[config.mk]
export PLATFORM = ihp-sg13g2
export DESIGN_NAME = ioctl_download_tx
export DESIGN_NICKNAME = d
export VERILOG_FILES = /design/src/rtl/rom_pkg.sv /design/src/rtl/ioctl_download_tx.sv
export SDC_FILE = /design/constraint.sdc
export NUM_CORES = 1
export LEC_CHECK = 0
export BUFFER_PORTS_ARGS = -buffer_cell sg13g2_buf_2
export CELL_PAD_IN_SITES_DETAIL_PLACEMENT = 1
export CELL_PAD_IN_SITES_GLOBAL_PLACEMENT = 1
export CORE_MARGIN = 18
export CORE_UTILIZATION = 46
export CTS_BUF_LIST = sg13g2_buf_8
export CTS_CLUSTER_DIAMETER = 60
export CTS_CLUSTER_SIZE = 8
export DETAILED_ROUTE_END_ITERATION = 7
export PLACE_DENSITY_LB_ADDON = 0.1
export SLEW_MARGIN = 25
export SYNTH_ARGS = -nofsm -noshare
export SYNTH_HDL_FRONTEND = slang
export SYNTH_SLANG_ARGS = --single-unit
export TNS_END_PERCENT = 10
[constraint.sdc]
create_clock -name clk -period 2.3 [get_ports clk]
set_clock_uncertainty 0.05 [all_clocks]
set_input_delay 0.46 -clock clk [delete_from_list [all_inputs] [get_ports clk]]
set_output_delay 0.46 -clock clk [all_outputs]
set_load 0.01 [all_outputs]
[src/rtl/rom_pkg.sv]
// Shared types and default widths for the ROM download path.
package rom_pkg;

   localparam int ADDR_W_DEF = 25;
   localparam int MEM_AW_DEF = 20;

   typedef enum logic [2:0] {
      ST_IDLE,
      ST_READ,
      ST_FETCH,
      ST_SEND,
      ST_GAP_WAIT,
      ST_FINISH
   } tx_state_e;

endpackage

[src/rtl/ioctl_download_tx.sv]
// Streams a memory region out as ioctl write beats, one byte per beat.
// Define ROM_TX_CHECKSUM_EN to add a 16-bit running byte checksum output.
module ioctl_download_tx
   import rom_pkg::*;
#(
   parameter int ADDR_W = ADDR_W_DEF,
   parameter int MEM_AW = MEM_AW_DEF,
   parameter int GAP    = 0
) (
   input  logic              clk,
   input  logic              reset_n,
   input  logic              start,
   input  logic              abort,
   input  logic [MEM_AW-1:0] src_base,
   input  logic [ADDR_W-1:0] dest_base,
   input  logic [MEM_AW:0]   length,
   output logic [MEM_AW-1:0] mem_addr,
   output logic              mem_rd,
   input  logic [7:0]        mem_data,
   output logic              ioctl_download,
   output logic [ADDR_W-1:0] ioctl_addr,
   output logic [7:0]        ioctl_dout,
   output logic              ioctl_wr,
   input  logic              ioctl_wait,
   output logic              busy,
   output logic              done
`ifdef ROM_TX_CHECKSUM_EN
   ,
   output logic [15:0]       checksum
`endif
);

   localparam int GW = (GAP > 1) ? $clog2(GAP) : 1;

   tx_state_e         state_q, state_d;
   logic [MEM_AW-1:0] src_q, src_d;
   logic [ADDR_W-1:0] dest_q, dest_d;
   logic [MEM_AW:0]   len_q, len_d;
   logic [MEM_AW:0]   offs_q, offs_d;
   logic [MEM_AW:0]   offs_inc;
   logic [GW-1:0]     gap_q, gap_d;
   logic [7:0]        dout_q;
   logic              start_ok;
   logic              accept;

   assign start_ok = (state_q == ST_IDLE) && start;
   // Abort wins over a beat that would otherwise be accepted this cycle.
   assign accept   = (state_q == ST_SEND) && !ioctl_wait && !abort;
   assign offs_inc = offs_q + 1'b1;

   always_comb begin
      state_d = state_q;
      src_d   = src_q;
      dest_d  = dest_q;
      len_d   = len_q;
      offs_d  = offs_q;
      gap_d   = gap_q;
      if (abort && state_q != ST_IDLE) begin
         state_d = ST_IDLE;
      end else begin
         unique case (state_q)
            ST_IDLE: begin
               if (start) begin
                  src_d   = src_base;
                  dest_d  = dest_base;
                  len_d   = length;
                  offs_d  = '0;
                  state_d = (length == '0) ? ST_FINISH : ST_READ;
               end
            end
            ST_READ:  state_d = ST_FETCH;
            ST_FETCH: state_d = ST_SEND;
            ST_SEND: begin
               if (accept) begin
                  offs_d = offs_inc;
                  gap_d  = '0;
                  if (offs_inc == len_q)
                     state_d = ST_FINISH;
                  else if (GAP > 0)
                     state_d = ST_GAP_WAIT;
                  else
                     state_d = ST_READ;
               end
            end
            ST_GAP_WAIT: begin
               if (32'(gap_q) >= GAP - 1)
                  state_d = ST_READ;
               else
                  gap_d = gap_q + 1'b1;
            end
            ST_FINISH: state_d = ST_IDLE;
            default:   state_d = ST_IDLE;
         endcase
      end
   end

   always_ff @(posedge clk or negedge reset_n) begin
      if (!reset_n) begin
         state_q <= ST_IDLE;
         src_q   <= '0;
         dest_q  <= '0;
         len_q   <= '0;
         offs_q  <= '0;
         gap_q   <= '0;
      end else begin
         state_q <= state_d;
         src_q   <= src_d;
         dest_q  <= dest_d;
         len_q   <= len_d;
         offs_q  <= offs_d;
         gap_q   <= gap_d;
      end
   end

   always_ff @(posedge clk or negedge reset_n) begin
      if (!reset_n)
         dout_q <= '0;
      else if (state_q == ST_FETCH)
         dout_q <= mem_data;
   end

   assign mem_rd     = (state_q == ST_READ);
   assign mem_addr   = src_q + offs_q[MEM_AW-1:0];
   assign ioctl_addr = dest_q + ADDR_W'(offs_q);
   assign ioctl_dout = dout_q;
   assign ioctl_wr   = accept;
   assign busy       = (state_q != ST_IDLE);
   assign done       = (state_q == ST_FINISH);

   assign ioctl_download = (state_q == ST_READ)
                        || (state_q == ST_FETCH)
                        || (state_q == ST_SEND)
                        || (state_q == ST_GAP_WAIT);

`ifdef ROM_TX_CHECKSUM_EN
   logic [15:0] cks_q, cks_d;

   always_comb begin
      cks_d = cks_q;
      if (start_ok)
         cks_d = '0;
      else if (accept)
         cks_d = cks_q + {8'h00, dout_q};
   end

   always_ff @(posedge clk or negedge reset_n) begin
      if (!reset_n)
         cks_q <= '0;
      else
         cks_q <= cks_d;
   end

   assign checksum = cks_q;
`endif

endmodule
Word-level counts from Yosys, hierarchy flattened. Cells that the tools add are included.

Flip-flop bits (word level): 98. Input bits: 79. Logic and storage cells: 45.

Add/subtract/negate cells: 3. Equal/unequal tests: 11. Multiplexer cells: 9. Bitwise gates (word level): 1. Reductions and logical operators: 15.

Operator list (number): $mux 21 (2); $pmux 21 s2 (1); $add 25x21->25 (1); $add 21x1->21 const B (1); $eq 21x21->1 (1); $logic_not 21->1 (1); $add 20x20->20 (1); $mux 3 (5); $pmux 3 s5 (1); $eq 3x2->1 const B (2); $eq 3x3->1 const B (2); $ne 2x2->1 const B (3); $ne 3x2->1 const B (2); $reduce_and 3->1 (2); $reduce_and 4->1 (1); $eq 3x1->1 const B (1); $logic_and 1x1->1 (3); $logic_not 3->1 (1); $logic_or 1x1->1 (3); $reduce_bool 3->1 (1); $logic_not 1->1 (2); $reduce_bool 2->1 (1); $not 1->1 (1).

Depth between registers and ports, before layout.
Word-level depth: 6. Mapped depth: 15. Mapped depth without buffers: 11.

Least setup slack after synthesis. OpenSTA, ideal clock, no wires.

Kind: flip-flop to output port. From: reg dest_q[8]. To: out ioctl_addr[24]. Arrival: 1.661 ns. Required time: 1.790 ns. Slack: 0.129 ns. Cell stages (with the launch flop): 13. Path buffers: 1. Cell sequence: dfrbpq_1 -> buf_16 -> nand3_1 -> a221oi_1 -> or3_1 -> a221oi_1 -> nand3b_1 -> a21o_1 -> a22oi_1 -> or4_1 -> o21ai_1 -> nand4_1 -> xnor2_1.

Longest elaborated chain between the ends: 1.

Ends and longest elaborated chain: start, declared (line ioctl_download_tx.sv:37) `logic [ADDR_W-1:0] dest_q, dest_d;`; start signal, assigned (line ioctl_download_tx.sv:108) `dest_q <= dest_d;`; $add 25x21->25 (line ioctl_download_tx.sv:124) `assign ioctl_addr = dest_q + ADDR_W'(offs_q);`; end, declared (line ioctl_download_tx.sv:21) `output logic [ADDR_W-1:0] ioctl_addr,`.

No other way between the ends.

Worst setup path after layout.
From: reg src_q[0]. To: out mem_addr[15].

Longest elaborated chain between the ends: 1.

Ends and longest elaborated chain: start, declared (line ioctl_download_tx.sv:36) `logic [MEM_AW-1:0] src_q, src_d;`; start signal, assigned (line ioctl_download_tx.sv:107) `src_q <= src_d;`; $add 20x20->20 (line ioctl_download_tx.sv:123) `assign mem_addr = src_q + offs_q[MEM_AW-1:0];`; end, declared (line ioctl_download_tx.sv:17) `output logic [MEM_AW-1:0] mem_addr,`.

No other way between the ends.

==> key figures <==
Worst setup path
  • Worst EP required: 1.79 ns
  • Max FO, Critical Path: 3
  • R2R depth: 14
  • CP Launch Type: flip-flop
  • CP Capture Type: output port
  • Critical-path cell list: a21o_1 -> a21oi_2 -> a221oi_1 -> buf_2 -> buf_8 -> a21oi_2 -> nor3_2 -> nor4_2 -> buf_1 -> buf_1 -> buf_1 -> buf_1 -> a21o_1 -> nor2b_1 -> o21ai_1 -> xnor2_1 -> buf_2
  • Reg-to-reg critical path endpoint: state_q[2]
  • Worst r2r src: offs_q[6]
  • Critical path data arrival time: 2.17 ns
  • Worst Path Buf+Inv: 7
  • Critical path type: reg2out
  • Crit path top cell by count: buf_1
  • Worst path max stage delay: 0.20 ns
  • Cell family with most CP delay: compound AO/OA/AOI/OAI gates
  • R2R setup slack: 0.10 ns
  • Slowest cell on crit path: dfrbpq_1

Clocking
  • # hold bufs at CTS: 0
  • H-tree lvl count: 4
  • CTS tree: built
  • Clock Latency Late Sink: 0.24 ns
  • Worst-case clock buffer depth: 2
  • Clock sinks: 98
  • Clk slew on worst S/H paths: 0.03 ns
  • Num CTS Buffers: 17
  • CTS root buffer: buf_8

Placed design
  • # port buffers: 136
  • GPL Wtd Cong: 0.5669
  • Place WS: -0.2148 ns
  • Detailed placer's ending HPWL: 24.26 mm
  • Cell Area, Placed: 0.01427 mm^2

Logic synthesis
  • Sequential fraction of the synthesis area: 37.36%
  • Synthesis Warnings: 1
  • Yosys reg bits: 98
  • Post-synthesis instance total: 817
  • Synth Cell Area: 0.01285 mm^2
  • Avg Inst Size Synth: 15.73 um^2
  • Area share of the largest cell type after synthesis: 37.36%
  • Syn nets: 896
  • Area contributors post-synth: dfrbpq_1 (37%), mux2_1 (11%), xnor2_1 (7.8%), o21ai_1 (4.7%), xor2_1 (4.0%)
  • Distinct cells, synth: 37
  • Post-synth top area cell: dfrbpq_1

Finish
  • Sequential cell area: 0.004826 mm^2
  • # fillers: 1888
  • Fin util: 55.73%
  • Final net count: 1139
  • ANT cells: 0
  • Commonest non-fill, non-tap cells in the layout: buf_2 (161), buf_1 (148), dfrbpq_1 (84)
  • Area of the multi-input gates: 0.007007 mm^2
  • Final instance area: 0.01509 mm^2
  • Fraction of layout cells with a size suffix above 1: 21.27%
  • Area growth syn-to-layout: 17.42%
  • Commonest non-fill, non-tap cell in the layout: buf_2

Timing
  • Final min period: 2.684 ns
  • Pins over their fanout limit: 1
  • Max Clk Rate: 372.6 MHz
  • Worst Setup Slack, final: -0.3842 ns
  • Final Hold Fails: 0
  • Slew Viols, Final: 0
  • Worst-Margin Slew: 0.7153 ns
  • Setup_tns: -4.897 ns
  • RSZ-0062 raised after global routing: true
  • Slew HR: 71.47%
  • Final setup viols: 19
  • Final worst path period share: 116.7%

GRT
  • Tot GR Track Use: 9.610%
  • First-pass GRT wire length: 46.42 mm
  • Largest net degree at the start of global routing: 17
  • Grt ovf: 0
  • Vias in the first global route: 6939
  • Initial antenna violation count: 0

Die
  • Die X: 203.1 um
  • Top Ports: 137
  • Core region area: 0.02707 mm^2
  • Die Footprint: 0.04126 mm^2
  • Initial Utilization: 47.46%
  • Row count: 43
  • Die Span Y: 203.1 um
  • N_taps: 0

Route
  • Via count: 6511
  • # DRC: 0
  • Avg WL per Cell: 28.27 um
  • Via density: 6.074
  • Number of DRC markers in iteration 0: 322
  • 1st-pass router iterations: 4
  • Post-route ant nets: 0
  • Routed WL: 30.31 mm

Min path
  • Hold Crit Class: reg2reg
  • Worst min-delay path endpoint: ioctl_dout[4]
  • Hold Path Stages: 1
  • Hold_sp: ioctl_dout[4]

Pwr
  • Peak supply drop: 5.447 mV
  • PwrDens: 410.6 mW/mm^2
  • Leak: 724.2 nW

Outcome
  • Status: complete, but fails checks
  • Failing checks: max-fanout violations, negative setup slack

Run
  • Max Cap Violations: 0
-- where the power goes --
group	internal (mW)	switching, mW	total, mW
Combinational	1.01	0.908	1.92
Clock	0.558	0.472	1.03
Sequential	2.95	0.301	3.25
-- flip-flops by register name, summed over array words and instances, names as in the netlist --
| name | count |
|---|---|
| src_q | 20 |
| dest_q | 25 |
| ioctl_dout | 8 |
| offs_q | 21 |
| state_q | 3 |
| len_q | 21 |
-- how the worst max path moves through the flow --
stage          startpoint             end  depth (start not counted)
2_1_floorplan   dest_q[8]  ioctl_addr[24]                         12
3_5_place_dp    offs_q[0]    mem_addr[19]                         13
5_1_grt        offs_q[11]  ioctl_addr[21]                         14
3_3_place_gp    offs_q[5]    mem_addr[19]                         13
6_report         src_q[0]    mem_addr[15]                         17
4_1_cts         offs_q[9]  ioctl_addr[24]                         13
-- repair_timing --
action / in CTS / in global routing
cloned: 0 / 0
resized for setup: 23 / 25
setup buffers: 12 / 10
endpoints found under the hold margin: 0 / 0
setup endpoints to repair: 26 / 28
pin swaps: 28 / 21
-- per-layer routing --
layer / vias up / wire length (um) / GRT usage (%)
Metal5: - / 0 / 0
Metal3: 101 / 13390 / 15.43
Metal1: 3373 / - / -
Metal2: 3037 / 16350 / 23.83
Metal4: 0 / 560 / 0.1291
-- area by class of cell --
type	instances	area share [%]
multi-input cells	598	46.44
clock buffers	17	2.658
clock inverters	14	0.5050
inverters	33	1.202
flip-flops and latches	98	31.99
repair buffers	312	17.21
-- logic make-up (layout without fill, tap and decap cells) --
logic type,after synthesis,count (layout),share of synthesized area [%]
xor+xnor,104,104,11.75
compound gates,145,145,11.53
buf+inv,121,376,8.826
mux,77,77,10.87
simple gates,272,272,19.66
flops,98,98,37.36
-- metrics by stage --
step | instances | hold slack (ns) | power [mW]
5_1_grt | 1072 | 0.2792 | 6.508
3_5_place_dp | 1020 | 0.2623 | 5.156
2_1_floorplan | 817 | 0.2572 | 4.454
3_3_place_gp | 1020 | 0.2574 | 5.060
6_report | 1072 | 0.2671 | 6.195
4_1_cts | 1063 | 0.2717 | 6.223
-- cells in the mapped netlist --
| library cell | number |
|---|---|
| a22oi_1 | 14 |
| buf_16 | 2 |
| nor3_1 | 25 |
| and3_1 | 7 |
| nor2b_1 | 7 |
| dfrbpq_1 | 98 |
| buf_1 | 51 |
| a21o_1 | 18 |
| buf_8 | 9 |
| nand2_1 | 54 |
| nand3b_1 | 8 |
| xnor2_1 | 69 |
| mux2_1 | 77 |
| or2_1 | 9 |
| nand2b_1 | 14 |
| o21ai_1 | 66 |
| nor3_2 | 2 |
| buf_2 | 18 |
| and4_1 | 3 |
| and2_1 | 15 |
| nand3_1 | 27 |
| nor4_1 | 9 |
| or4_1 | 3 |
| nor2_2 | 2 |
| nor4_2 | 5 |
| a21oi_1 | 33 |
| or3_1 | 6 |
| xor2_1 | 35 |
| a21oi_2 | 5 |
| or3_2 | 1 |
| buf_4 | 8 |
| nand4_1 | 21 |
| inv_1 | 32 |
| a221oi_1 | 9 |
| nand2_2 | 1 |
| nor2_1 | 53 |
| inv_2 | 1 |
(Power assumes the default switching activity.)
